**config.mk**
```make
export PLATFORM = ihp-sg13g2
export DESIGN_NAME = pll_seq_ctrl_flat
export DESIGN_NICKNAME = d
export VERILOG_FILES = /design/src/rtl/pll_ctrl_pkg.sv /design/src/rtl/pll_seq_ctrl_if.sv /design/src/rtl/pll_fb_sync.sv /design/src/rtl/pll_seq_ctrl.sv /design/src/flat_wrapper.sv
export SDC_FILE = /design/constraint.sdc
export NUM_CORES = 1
export LEC_CHECK = 0
export BUFFER_PORTS_ARGS = -buffer_cell sg13g2_buf_4
export CORE_AREA = 25 25 132 135
export DETAILED_ROUTE_END_ITERATION = 6
export DIE_AREA = 0 0 157 160
export PLACE_DENSITY = 0.73
export REMOVE_ABC_BUFFERS = 1
export SLEW_MARGIN = 10
export SYNTH_ARGS = -nofsm -noshare
export SYNTH_HDL_FRONTEND = slang
export SYNTH_HIERARCHICAL = 1
export SYNTH_SLANG_ARGS = --single-unit
```
**constraint.sdc**
```tcl
create_clock -name ref_clk -period 9.6 [get_ports ref_clk]
set_clock_uncertainty 0.05 [all_clocks]
set_input_delay 0 -clock ref_clk [delete_from_list [all_inputs] [get_ports ref_clk]]
set_output_delay 0 -clock ref_clk [all_outputs]
set_load 0.03 [all_outputs]
```
**src/rtl/pll_ctrl_pkg.sv**
```systemverilog
// Shared types and default timing for the PLL power-up sequencer.
package pll_ctrl_pkg;
  typedef enum logic [2:0] {
    ST_IDLE    = 3'd0,
    ST_CP_ON   = 3'd1,
    ST_VCO_ON  = 3'd2,
    ST_MEASURE = 3'd3,
    ST_LOCKED  = 3'd4,
    ST_FAULT   = 3'd5
  } state_t;

  localparam int DEF_CW        = 10;
  localparam int DEF_WIN       = 256;
  localparam int DEF_T_CP      = 64;
  localparam int DEF_T_SETTLE  = 1024;
  localparam int DEF_LOCK_HITS = 4;
  localparam int DEF_MAX_RETRY = 8;
endpackage

```
**src/rtl/pll_seq_ctrl_if.sv**
```systemverilog
// Control/status bundle between the PLL sequencer and the pad/GPIO side.
interface pll_seq_ctrl_if #(parameter int CW = 10);
  logic          start;
  logic [3:0]    b_cfg;
  logic [CW-1:0] exp_cnt;
  logic [3:0]    tol;
  logic          fb_div;
  logic          enb_cp;
  logic          enb_vco;
  logic [3:0]    b_sel;
  logic          locked;
  logic          fault;
  logic [2:0]    state_o;

  // master = system side driving config, slave = the sequencer
  modport master (
    output start, b_cfg, exp_cnt, tol, fb_div,
    input  enb_cp, enb_vco, b_sel, locked, fault, state_o
  );
  modport slave (
    input  start, b_cfg, exp_cnt, tol, fb_div,
    output enb_cp, enb_vco, b_sel, locked, fault, state_o
  );
endinterface

```
**src/rtl/pll_fb_sync.sv**
```systemverilog
// Feedback synchronizer, rising-edge detector and saturating edge counter.
module pll_fb_sync
  import pll_ctrl_pkg::*;
#(
  parameter int CW = DEF_CW
) (
  input  logic          ref_clk,
  input  logic          porb,
  input  logic          fb_div,
  input  logic          clr,
  output logic [CW-1:0] cnt_win
);
  logic [2:0]    sync_pipe;
  logic          edge_p;
  logic [CW-1:0] cnt;

  always_ff @(posedge ref_clk or negedge porb)
    if (!porb) sync_pipe <= '0;
    else       sync_pipe <= {sync_pipe[1:0], fb_div};

  assign edge_p = sync_pipe[1] & ~sync_pipe[2];

  // cnt_win already includes this cycle's pulse so the window compare sees it
  assign cnt_win = (edge_p && (cnt != '1)) ? cnt + 1'b1 : cnt;

  always_ff @(posedge ref_clk or negedge porb)
    if (!porb)    cnt <= '0;
    else if (clr) cnt <= '0;
    else          cnt <= cnt_win;
endmodule

```
**src/rtl/pll_seq_ctrl.sv**
```systemverilog
// PLL enable sequencer and windowed lock monitor on ref_clk.
module pll_seq_ctrl
  import pll_ctrl_pkg::*;
#(
  parameter int CW        = DEF_CW,
  parameter int WIN       = DEF_WIN,
  parameter int T_CP      = DEF_T_CP,
  parameter int T_SETTLE  = DEF_T_SETTLE,
  parameter int LOCK_HITS = DEF_LOCK_HITS,
  parameter int MAX_RETRY = DEF_MAX_RETRY
) (
  input  logic          ref_clk,
  input  logic          porb,
  pll_seq_ctrl_if.slave bus
);
  localparam int TMAX = (T_SETTLE > T_CP) ? ((T_SETTLE > WIN) ? T_SETTLE : WIN)
                                          : ((T_CP > WIN) ? T_CP : WIN);
  localparam int TW   = $clog2(TMAX);
  localparam int HW   = $clog2(LOCK_HITS + 1);
  localparam int RW   = $clog2(MAX_RETRY + 1);

  state_t        state, state_nxt;
  logic [TW-1:0] tmr, tmr_nxt;
  logic [HW-1:0] hits, hits_nxt;
  logic [RW-1:0] retries, retries_nxt;
  logic          enb_cp, enb_vco, locked, fault;
  logic          enb_cp_nxt, enb_vco_nxt, locked_nxt, fault_nxt;
  logic [3:0]    b_sel, b_sel_nxt;
  logic [CW-1:0] win_cnt;
  logic [CW:0]   dev;
  logic          in_win, tmr_last, win_end, hit, timed, cnt_clr;

  pll_fb_sync #(.CW(CW)) u_fb_sync (
    .ref_clk (ref_clk),
    .porb    (porb),
    .fb_div  (bus.fb_div),
    .clr     (cnt_clr),
    .cnt_win (win_cnt)
  );

  assign in_win = (state == ST_MEASURE) || (state == ST_LOCKED);
  assign timed  = in_win || (state == ST_CP_ON) || (state == ST_VCO_ON);

  always_comb begin
    tmr_last = 1'b0;
    case (state)
      ST_CP_ON:             tmr_last = (tmr == TW'(T_CP - 1));
      ST_VCO_ON:            tmr_last = (tmr == TW'(T_SETTLE - 1));
      ST_MEASURE, ST_LOCKED: tmr_last = (tmr == TW'(WIN - 1));
      default:              tmr_last = 1'b0;
    endcase
  end

  assign win_end = in_win && tmr_last;
  assign dev     = (win_cnt >= bus.exp_cnt) ? ({1'b0, win_cnt} - {1'b0, bus.exp_cnt})
                                            : ({1'b0, bus.exp_cnt} - {1'b0, win_cnt});
  assign hit     = (dev <= (CW+1)'(bus.tol));

  // next state, hit/retry bookkeeping
  always_comb begin
    state_nxt   = state;
    hits_nxt    = hits;
    retries_nxt = retries;
    if (state != ST_IDLE && !bus.start) begin
      state_nxt   = ST_IDLE;
      hits_nxt    = '0;
      retries_nxt = '0;
    end else begin
      case (state)
        ST_IDLE:   if (bus.start) state_nxt = ST_CP_ON;
        ST_CP_ON:  if (tmr_last)  state_nxt = ST_VCO_ON;
        ST_VCO_ON: if (tmr_last) begin
          state_nxt   = ST_MEASURE;
          hits_nxt    = '0;
          retries_nxt = '0;
        end
        ST_MEASURE: if (win_end) begin
          if (hit) begin
            hits_nxt    = hits + 1'b1;
            retries_nxt = '0;
            if (hits_nxt == HW'(LOCK_HITS)) state_nxt = ST_LOCKED;
          end else begin
            hits_nxt    = '0;
            retries_nxt = retries + 1'b1;
            if (retries_nxt == RW'(MAX_RETRY)) state_nxt = ST_FAULT;
          end
        end
        ST_LOCKED: if (win_end && !hit) begin
          state_nxt   = ST_MEASURE;
          hits_nxt    = '0;
          retries_nxt = '0;
        end
        default: state_nxt = state;
      endcase
    end
  end

  // one timer serves the CP/VCO delays and the measurement window
  assign tmr_nxt = (!timed || tmr_last || (state_nxt != state)) ? '0 : tmr + 1'b1;
  assign cnt_clr = !in_win || win_end || (state_nxt != state);

  // outputs decoded from the next state so they register alongside it
  always_comb begin
    enb_cp_nxt  = !(state_nxt inside {ST_CP_ON, ST_VCO_ON, ST_MEASURE, ST_LOCKED});
    enb_vco_nxt = !(state_nxt inside {ST_VCO_ON, ST_MEASURE, ST_LOCKED});
    locked_nxt  = (state_nxt == ST_LOCKED);
    fault_nxt   = (state_nxt == ST_FAULT);
    b_sel_nxt   = b_sel;
    if (state == ST_IDLE && state_nxt == ST_CP_ON) b_sel_nxt = bus.b_cfg;
  end

  always_ff @(posedge ref_clk or negedge porb)
    if (!porb) begin
      state   <= ST_IDLE;
      tmr     <= '0;
      hits    <= '0;
      retries <= '0;
      enb_cp  <= 1'b1;
      enb_vco <= 1'b1;
      locked  <= 1'b0;
      fault   <= 1'b0;
      b_sel   <= '0;
    end else begin
      state   <= state_nxt;
      tmr     <= tmr_nxt;
      hits    <= hits_nxt;
      retries <= retries_nxt;
      enb_cp  <= enb_cp_nxt;
      enb_vco <= enb_vco_nxt;
      locked  <= locked_nxt;
      fault   <= fault_nxt;
      b_sel   <= b_sel_nxt;
    end

  assign bus.enb_cp  = enb_cp;
  assign bus.enb_vco = enb_vco;
  assign bus.locked  = locked;
  assign bus.fault   = fault;
  assign bus.b_sel   = b_sel;
  assign bus.state_o = state;
endmodule

```
**src/flat_wrapper.sv**
```systemverilog
// flat-port wrapper written by rule: the top's interface ports become plain ports
module pll_seq_ctrl_flat import pll_ctrl_pkg::*;
#(
  parameter int CW        = DEF_CW,
  parameter int WIN       = DEF_WIN,
  parameter int T_CP      = DEF_T_CP,
  parameter int T_SETTLE  = DEF_T_SETTLE,
  parameter int LOCK_HITS = DEF_LOCK_HITS,
  parameter int MAX_RETRY = DEF_MAX_RETRY
)
  (ref_clk, porb, bus_start, bus_b_cfg, bus_exp_cnt, bus_tol, bus_fb_div, bus_enb_cp, bus_enb_vco, bus_b_sel, bus_locked, bus_fault, bus_state_o);
  pll_seq_ctrl_if #(.CW(CW)) bus_i ();
  input  logic ref_clk;
  input  logic porb;
  input wire logic [$bits(bus_i.start)-1:0] bus_start;
  input wire logic [$bits(bus_i.b_cfg)-1:0] bus_b_cfg;
  input wire logic [$bits(bus_i.exp_cnt)-1:0] bus_exp_cnt;
  input wire logic [$bits(bus_i.tol)-1:0] bus_tol;
  input wire logic [$bits(bus_i.fb_div)-1:0] bus_fb_div;
  output wire logic [$bits(bus_i.enb_cp)-1:0] bus_enb_cp;
  output wire logic [$bits(bus_i.enb_vco)-1:0] bus_enb_vco;
  output wire logic [$bits(bus_i.b_sel)-1:0] bus_b_sel;
  output wire logic [$bits(bus_i.locked)-1:0] bus_locked;
  output wire logic [$bits(bus_i.fault)-1:0] bus_fault;
  output wire logic [$bits(bus_i.state_o)-1:0] bus_state_o;
  assign bus_i.start = bus_start;
  assign bus_i.b_cfg = bus_b_cfg;
  assign bus_i.exp_cnt = bus_exp_cnt;
  assign bus_i.tol = bus_tol;
  assign bus_i.fb_div = bus_fb_div;
  assign bus_enb_cp = bus_i.enb_cp;
  assign bus_enb_vco = bus_i.enb_vco;
  assign bus_b_sel = bus_i.b_sel;
  assign bus_locked = bus_i.locked;
  assign bus_fault = bus_i.fault;
  assign bus_state_o = bus_i.state_o;
  pll_seq_ctrl #(.CW(CW), .WIN(WIN), .T_CP(T_CP), .T_SETTLE(T_SETTLE), .LOCK_HITS(LOCK_HITS), .MAX_RETRY(MAX_RETRY)) u_core (.ref_clk(ref_clk), .porb(porb), .bus(bus_i));
endmodule
```
==> results of run 1 <==
layer usage:
layer | vias up | part of all wire, % | global-route usage (%)
Metal1 | 1746 | - | -
Metal4 | 4 | 5.5 | 0.232
Metal5 | - | 0.19 | 0
Metal3 | 140 | 41 | 10.0
Metal2 | 1543 | 53 | 17.1
cell usage after synthesis:
cell type        count
sg13g2_a21o_1       15
sg13g2_a21oi_1      29
sg13g2_a21oi_2       2
sg13g2_a221oi_1     16
sg13g2_a22oi_1       5
sg13g2_and2_1        4
sg13g2_and3_1        5
sg13g2_and4_1        2
sg13g2_buf_1        23
sg13g2_buf_2         4
sg13g2_buf_4         3
sg13g2_buf_8         1
sg13g2_dfrbpq_1     41
sg13g2_inv_1        25
sg13g2_mux2_1       14
sg13g2_nand2_1      46
sg13g2_nand2_2       1
sg13g2_nand2b_1     17
sg13g2_nand2b_2      1
sg13g2_nand3_1      25
sg13g2_nand3b_1      4
sg13g2_nand4_1      12
sg13g2_nor2_1       43
sg13g2_nor2_2        1
sg13g2_nor2b_1      20
sg13g2_nor3_1       28
sg13g2_nor4_1        6
sg13g2_nor4_2        2
sg13g2_o21ai_1      37
sg13g2_or2_1         9
sg13g2_or3_1         3
sg13g2_or4_1         2
sg13g2_or4_2         2
sg13g2_xnor2_1      11
sg13g2_xor2_1       10
per-stage QoR:
| step | total power (uW) | std cells | instance area (sq um) |
|---|---|---|---|
| floorplan | 321 | 438 | 5910 |
| global placement | 362 | 486 | 6490 |
| detailed placement | 363 | 486 | 6490 |
| CTS | 442 | 509 | 6770 |
| global route | 460 | 509 | 6770 |
| finish | 440 | 509 | 6770 |
logic make-up (layout without fill, tap and decap cells):
logic type	after synthesis	count (layout)	share of synthesized area, %
DFF	41	41	32.5
buffers and inverters	56	96	6.58
xor gates and xnor gates	21	21	4.93
AOI/OAI and AO/OA	104	104	17.9
muxes	14	14	4.11
and+or+nand+nor	233	233	34.0
registers in the layout, indices dropped and copies added, names as in the netlist:
name,flops
u_core/tmr,10
u_core/u_fb_sync/cnt,10
u_core/bus.b_sel,4
u_core/retries,4
u_core/bus.state_o,3
u_core/hits,3
u_core/u_fb_sync/sync_pipe,3
u_core/bus.enb_cp,1
u_core/bus.enb_vco,1
u_core/bus.fault,1
u_core/bus.locked,1
power breakdown:
part,switching [uW],total (uW),internal [uW]
logic,60.2,104,44.2
registers,6.39,258,252
clock network,40.3,77.1,36.6
final timing paths:
| check | startpoint | end | slack (ns) |
|---|---|---|---|
| setup / recovery | u_core/u_fb_sync/cnt[3]$_DFF_PN0_ | u_core/u_fb_sync/cnt[3]$_DFF_PN0_ | 5.06 |
| hold / removal | u_core/u_fb_sync/sync_pipe[0]$_DFF_PN0_ | u_core/u_fb_sync/sync_pipe[1]$_DFF_PN0_ | 0.15 |
| setup reg to reg | u_core/u_fb_sync/cnt[3]$_DFF_PN0_ | u_core/u_fb_sync/cnt[3]$_DFF_PN0_ | 5.06 |
| hold reg to reg | u_core/u_fb_sync/sync_pipe[0]$_DFF_PN0_ | u_core/u_fb_sync/sync_pipe[1]$_DFF_PN0_ | 0.15 |
| max in group asynchronous | porb | u_core/tmr[3]$_DFF_PN0_ | 8.45 |
| min in group asynchronous | porb | u_core/hits[2]$_DFFE_PN0P_ | 0.30 |
timing repair:
item                      in CTS  in global routing
hold buffers                   7                  0
gates resized for setup        0                  0
hold endpoints to repair      15                  0
layout make-up:
cell class | count | area share, %
multi-input combinational | 372 | 55.6
sequential | 41 | 29.7
timing repair buffer | 55 | 10.3
inverter | 25 | 2.01
clock buffer | 9 | 1.93
clock inverter | 7 | 0.563
==> impl_summary.md, run 1 <==
CTS
Post-CTS timing repair inserted 0 buffers for setup. In this run the deepest clock path goes through 2 buffers. TritonCTS built the clock tree. The tree built by TritonCTS fans out to 41 sinks.

Clock-pin slew was measured on the worst setup and hold paths at 0.04 ns. The cell at the root of the clock tree is sg13g2_buf_4. CTS built an H-tree with a depth of 3. For the worst-skew pair, the clock arrives at the later sink with an insertion delay of 0.23 ns. The total clock buffers created by CTS is 9.

Synth
The per-instance average area after synthesis is 13.2 sq um. The cell count after synthesis is 469. For this run, the register share of the synthesized area comes to 32.5%. By area the synthesized netlist is led by sg13g2_dfrbpq_1 (33%), sg13g2_o21ai_1 (5.4%), sg13g2_nand2_1 (5.4%). The cell area after technology mapping is 0.00618 sq mm.

The count of warnings emitted by yosys is 5. Of the post-synthesis cell area, the dominant cell type holds 32.5%. The netlist uses 35 different library cells.

The synthesis-stage register bit count is 41. The most area-hungry cell type in the Yosys netlist is sg13g2_dfrbpq_1.

STA
For the pin with the worst max-slew slack, the measured transition is 0.481 ns. The number of max-fanout violations in the final report is 0. The final hold violation count is 0. In the finished design, the share of the clock period the worst path needs comes to 47.2%. The max-slew violation total from the final report is 0. The worst hold slack is 0.151 ns.

The worst slew slack as a fraction of its limit is 80.8%. The final worst setup slack is between 5 and 6 ns. The upper clock frequency limit is approximately 220 MHz.

After layout, the minimum clock period comes to 4.54 ns. Setup violations remaining at the end of the flow were counted as 0. Setup repair after global routing left no endpoint under its margin. Summed over all failing endpoints, the final setup total negative slack is 0 ns.

Setup path
Among all stages on the critical path, the largest delay is contributed by sg13g2_a221oi_1. Counting buffers and inverters, the worst setup path is 21 cells deep. The number of cells on the worst reg-to-reg path is 21. Data on the critical path arrives at its endpoint at 4.59 ns. The worst setup path is captured at a flop. The biggest fanout along the worst timing path is 8. Walking the worst path, the cells encountered are nand4_1, nor2b_1, nor3_1, xor2_1, xor2_1, nand2b_2, or4_2, a21oi_2, buf_1, mux2_1, nor4_1, xnor2_1, a221oi_1, a221oi_1, or2_1, mux2_1, a22oi_1, or3_1, buf_1, or4_2, o21ai_1. The critical path in this run is classified as reg -> reg.

STA classifies the critical path startpoint as a flop. The biggest cell delay along the critical path is ~0.34 ns. Data on the critical path is required at its endpoint by about 9.7 ns. The cell class contributing the biggest share of worst-path delay is simple AND/OR/NAND/NOR gates. The count of buffering cells on the critical path with inverters included is 2.

Global routing
The largest net degree at the start of global routing is 9. The global-route wire length before repair is about 20000 um. The leftover overflow at the end of global routing is 0. The number of global-route vias before repair is 3333. The number of antenna violations at the first check in global routing is 0. The total routing resource utilization after global routing is roughly 6.7%.

Power
The worst-case IR drop observed on VDD is 1.01 mV. The analysis attributes to cell leakage a power of between 0.3 and 0.4 uW. Dividing total power by cell area gives a power density of around 65 mW/mm^2.

Worst hold path
The path class of the tightest hold or removal check is reg -> reg. The worst hold path stage count is 0.

Finish
The library cell used most frequently in the layout, excluding fill and tap cells, is sg13g2_nand2_1. The net count of the finished layout is 526. Summing all multi-input logic gate instances after layout gives between 0.003 and 0.004 sq mm.

The repair_antennas step left the layout with diodes totalling 0. Fill cells in the final layout number around 620. Compared with the post-synthesis result, the final layout area differs by 9.60%. The top cell types in the final layout, fill and taps aside, are sg13g2_nand2_1 (46), sg13g2_nor2_1 (43), sg13g2_buf_4 (41), sg13g2_dfrbpq_1 (41), sg13g2_o21ai_1 (37). Summing all flip-flop and latch instances after layout gives 0.00201 sq mm. The share of post-route cells with drive strength above 1 is around 10%.

The utilization after layout is between 60 and 70%.

Routing
Dividing the detail-routed wire length by the instance count gives between 20 and 25 um. The detailed-routing wirelength on Metal2 is 6330 um. Wire segments on Metal3 add up to 4890 um in the final route. The routed design uses 661 um of Metal4 wire.

For this run, design rule violations remaining after detail routing come to 0. The routed layout has approximately 3400 vias. In this run the remaining antenna-violating nets after routing total 0. The via-per-instance ratio is 6.74. In this run, the number of DRC markers left after iteration 0 of detailed routing was 250.

The pre-antenna-repair detailed-routing pass consisted of 4 iterations. The wire length after detailed routing is 11900 um.

Floorplan
The die width is 157 um. The starting utilization of the core area is 54.8%. Pin placement for this block handled 33 I/O pins. The tapcell count is 0. The vertical extent of the die is 160 um. The die covers 0.0251 sq mm. In this run the core area contains 28 standard-cell rows.

The area of the placeable core is 0.0113 sq mm.

Placement
The count of port buffers added during placement is 32. The worst slack after detailed placement is 5.22 ns. The half-perimeter wire length after detailed placement is 9490 um. Routability-driven placement finished with a final weighted congestion of 0.500.

Outcome
The flow ran to the end, and the final reports show no timing, DRC or antenna violations.

Run
The max-capacitance violation count is 0.
Power figures use the tool's default switching activity.
==> inputs of run 2 (changes only) <==
- PLACE_DENSITY: 0.73 -> 0.76
- clock period: 9.6 -> 3.9 ns (I/O delays scaled with it)
==> impl_summary.md, run 2 (synthesis results as in run 1) <==
STA
Final hold analysis gives a worst-case slack of ~0.16 ns. The number of max-fanout violations in the final report came to 0. After layout, the worst setup slack is 0.158 ns. Timing would allow up to 267 MHz. The setup violation total in the final timing report is 0. The fraction of the cycle the final worst path needs is 95.9%. At the pin with the least slew margin, the transition time is 0.393 ns. The max-slew violation total from the final report is 0. Counting I/O delays and the setup requirement, the final critical path takes 3.74 ns. The worst slew slack as a fraction of its limit is a little over four fifths. The final hold violation count is 0.

Setup path
Along the worst path, the maximum fanout reaches 6. The cell repeated most along the worst path is sg13g2_buf_1. On the worst path, the slowest cell contributes a delay of 0.23 ns. Data on the critical path is required at its endpoint by 3.95 ns. The critical path start-end classification is reg -> reg. For the worst flop-to-flop path, the logic depth is 23. The arrival time at the worst endpoint is 3.79 ns. Walking the worst path, the cells encountered are and4_1, nor2b_2, nor3_2, xor2_1, buf_1, nor2b_1, a21oi_1, and3_2, a21oi_2, buf_1, a221oi_1, nand4_1, a221oi_1, mux2_1, nand4_1, buf_2, or2_1, mux2_1, a22oi_1, or3_1, buf_1, nand2b_1, o21ai_1. The worst setup path is launched from a flop. The reg-to-reg endpoint is u_core/u_fb_sync/cnt[3]$_DFF_PN0_. The slack of the worst reg-to-reg path is between 0.15 and 0.2 ns. The largest individual stage delay along the critical path comes from the cell sg13g2_dfrbpq_1. STA classifies the critical path endpoint as a flop. In this run the critical register-to-register path is launched from u_core/u_fb_sync/cnt[6]$_DFF_PN0_.

Power
The peak supply drop is roughly 1.6 mV. The leakage power summed over all cells is 0.298 uW. The total power per unit cell area is 155 mW/mm^2.

CTS
The clock-pin slew on the worst setup and hold paths is 0.04 ns. The total clock buffers created by CTS is 9. In this run the clock root is driven by a sg13g2_buf_4. The total number of H-tree levels is 3. Counting along the longest clock path gives a buffer depth of 2. The CTS tree is done. The number of sinks driven by the clock tree is 41. Clock latency on the worst-skew pair, taken at its later pin, is 0.23 ns.

Worst hold path
The hold-critical path endpoint is u_core/u_fb_sync/sync_pipe[1]$_DFF_PN0_. The worst hold path stage count is 0. The worst min-delay path category is reg -> reg. The worst hold path begins at u_core/u_fb_sync/sync_pipe[0]$_DFF_PN0_.

Floorplan
The die is 160 um tall. Row generation in the floorplan step produced 28 rows. In this run the horizontal extent of the chip is 157 um.

The area enclosed by the die boundary is roughly 0.025 sq mm. Once the floorplan was initialized, standard cells occupied 54.8% of the core. The tapcell count is 0. The boundary pin count is 33. The area of the placeable core is 0.0113 sq mm.

Placement
The congestion estimate from routability-driven global placement came to 0.497. Prior to clock tree synthesis, the placed netlist has a worst setup slack of 0.0315 ns. Once placement finished, the instance area stood at between 0.006 and 0.007 sq mm.

The count of port buffers added during placement is 32. The total placed cells including tap cells is 497. The half-perimeter wire length after detailed placement is 9830 um.

Finish
The utilization after layout is between 60% and 70%. The area growth from synthesis to layout is 13.0%. The multi-input logic area is 0.00382 sq mm. The top cell types in the final layout, fill and taps aside, are sg13g2_nand2_1 (45), sg13g2_buf_4 (41), sg13g2_nor2_1 (41), sg13g2_dfrbpq_1 (41), sg13g2_o21ai_1 (37). 0 antenna diodes ended up in the layout. Of the cells placed in the final design, the portion with a size suffix greater than 1 is 12.3%. The net count of the finished layout is 546. Summing all non-filler instances in the final layout gives an area of 0.00698 sq mm. The largest registers in the layout are u_core/tmr: 10 flops, u_core/u_fb_sync/cnt: 10 flops.

The most common cell after layout, fill and taps aside is sg13g2_nand2_1. The count of cells in the finished layout, fillers not included, comes to 529. The flip-flop and latch area is 0.00201 sq mm. The number of fill cells in the layout is about 630.

Routing
The first-pass detailed-route iteration total is 5. The number of remaining DRC errors is 0. The violation count after the first detailed-route iteration is approximately 220.

Using the TritonRoute via totals, the vias-per-cell ratio works out to 6.77. The detailed-routing wirelength on Metal2 is 6320 um. Summing over every cut layer, the via total after detailed routing is 3581. The sum of Metal4 wire segment lengths after detailed routing is 739 um. Detailed routing placed a total of roughly 5500 um of wire on Metal3. The average wire per cell in the routed design is ~24 um. The number of nets with antenna violations after detailed routing is 0. For this block, the routed nets add up to 12600 um of wire.

Outcome
The flow ran to the end, and the final reports show no timing, DRC or antenna violations.

Global routing
Global routing finished with a remaining overflow of 0. The first global-routing pass estimated between 20000 and 25000 um of wire. Entering global routing, the biggest net connects 9 pins. The number of antenna violations at the first check in global routing is 0. The number of global-route vias before repair is 3440. The total routing resource utilization after global routing is 6.83%.

Run
The tool flagged a number of max-cap violations equal to 0.
==> run 2: metrics by stage <==
stage	total power, uW	TNS (ns)
2_1_floorplan	789	0
3_3_place_gp	886	0
3_5_place_dp	891	0
4_1_cts	1080	0
5_1_grt	1130	-0.0562
6_report	1080	0
==> run 2: worst max path at each step <==
stage / to / from / cells past startpoint
2_1_floorplan: u_core/u_fb_sync/cnt[3]$_DFF_PN0_ / u_core/u_fb_sync/cnt[3]$_DFF_PN0_ / 19
3_3_place_gp: u_core/u_fb_sync/cnt[3]$_DFF_PN0_ / u_core/u_fb_sync/cnt[0]$_DFF_PN0_ / 22
3_5_place_dp: u_core/u_fb_sync/cnt[3]$_DFF_PN0_ / u_core/u_fb_sync/sync_pipe[1]$_DFF_PN0_ / 21
4_1_cts: u_core/u_fb_sync/cnt[3]$_DFF_PN0_ / u_core/u_fb_sync/sync_pipe[1]$_DFF_PN0_ / 21
5_1_grt: u_core/u_fb_sync/cnt[3]$_DFF_PN0_ / u_core/u_fb_sync/cnt[6]$_DFF_PN0_ / 23
6_report: u_core/u_fb_sync/cnt[3]$_DFF_PN0_ / u_core/u_fb_sync/cnt[6]$_DFF_PN0_ / 23
==> run 2: final cells by class <==
cell class / count / area share [%]
Clock buffer: 9 / 1.87
Inverter: 25 / 1.95
Sequential cell: 41 / 28.8
Clock inverter: 7 / 0.546
Multi-Input combinational cell: 372 / 54.8
Timing Repair Buffer: 75 / 12.1
==> run 2: report_power, final <==
part | internal [uW] | switching (uW) | total, uW
registers | 620 | 17.0 | 637
clock network | 90.1 | 97.6 | 188
logic | 110 | 147 | 257
==> run 2: critical path, delay by kind of cell (launching register included) <==
family,cells,cell delay [ns]
and+or+nand+nor,10,1.60
AOI/OAI and AO/OA,6,0.79
buffers and inverters,4,0.55
muxes,2,0.30
DFF,1,0.23
xor gates and xnor gates,1,0.11
==> run 2: timing repair <==
item / CTS / global route
endpoints found under the hold margin: 9 / 0
gates resized for setup: 0 / 14
hold buffers: 7 / 0
setup buffers: 0 / 9
setup endpoints to repair: 0 / 30
==> run 2: metal layers <==
metal | part of all wire (%) | global-route usage (%)
Metal5 | 0.38 | 0
Metal4 | 5.9 | 0.0179
Metal3 | 43 | 11.1
Metal2 | 50 | 16.7
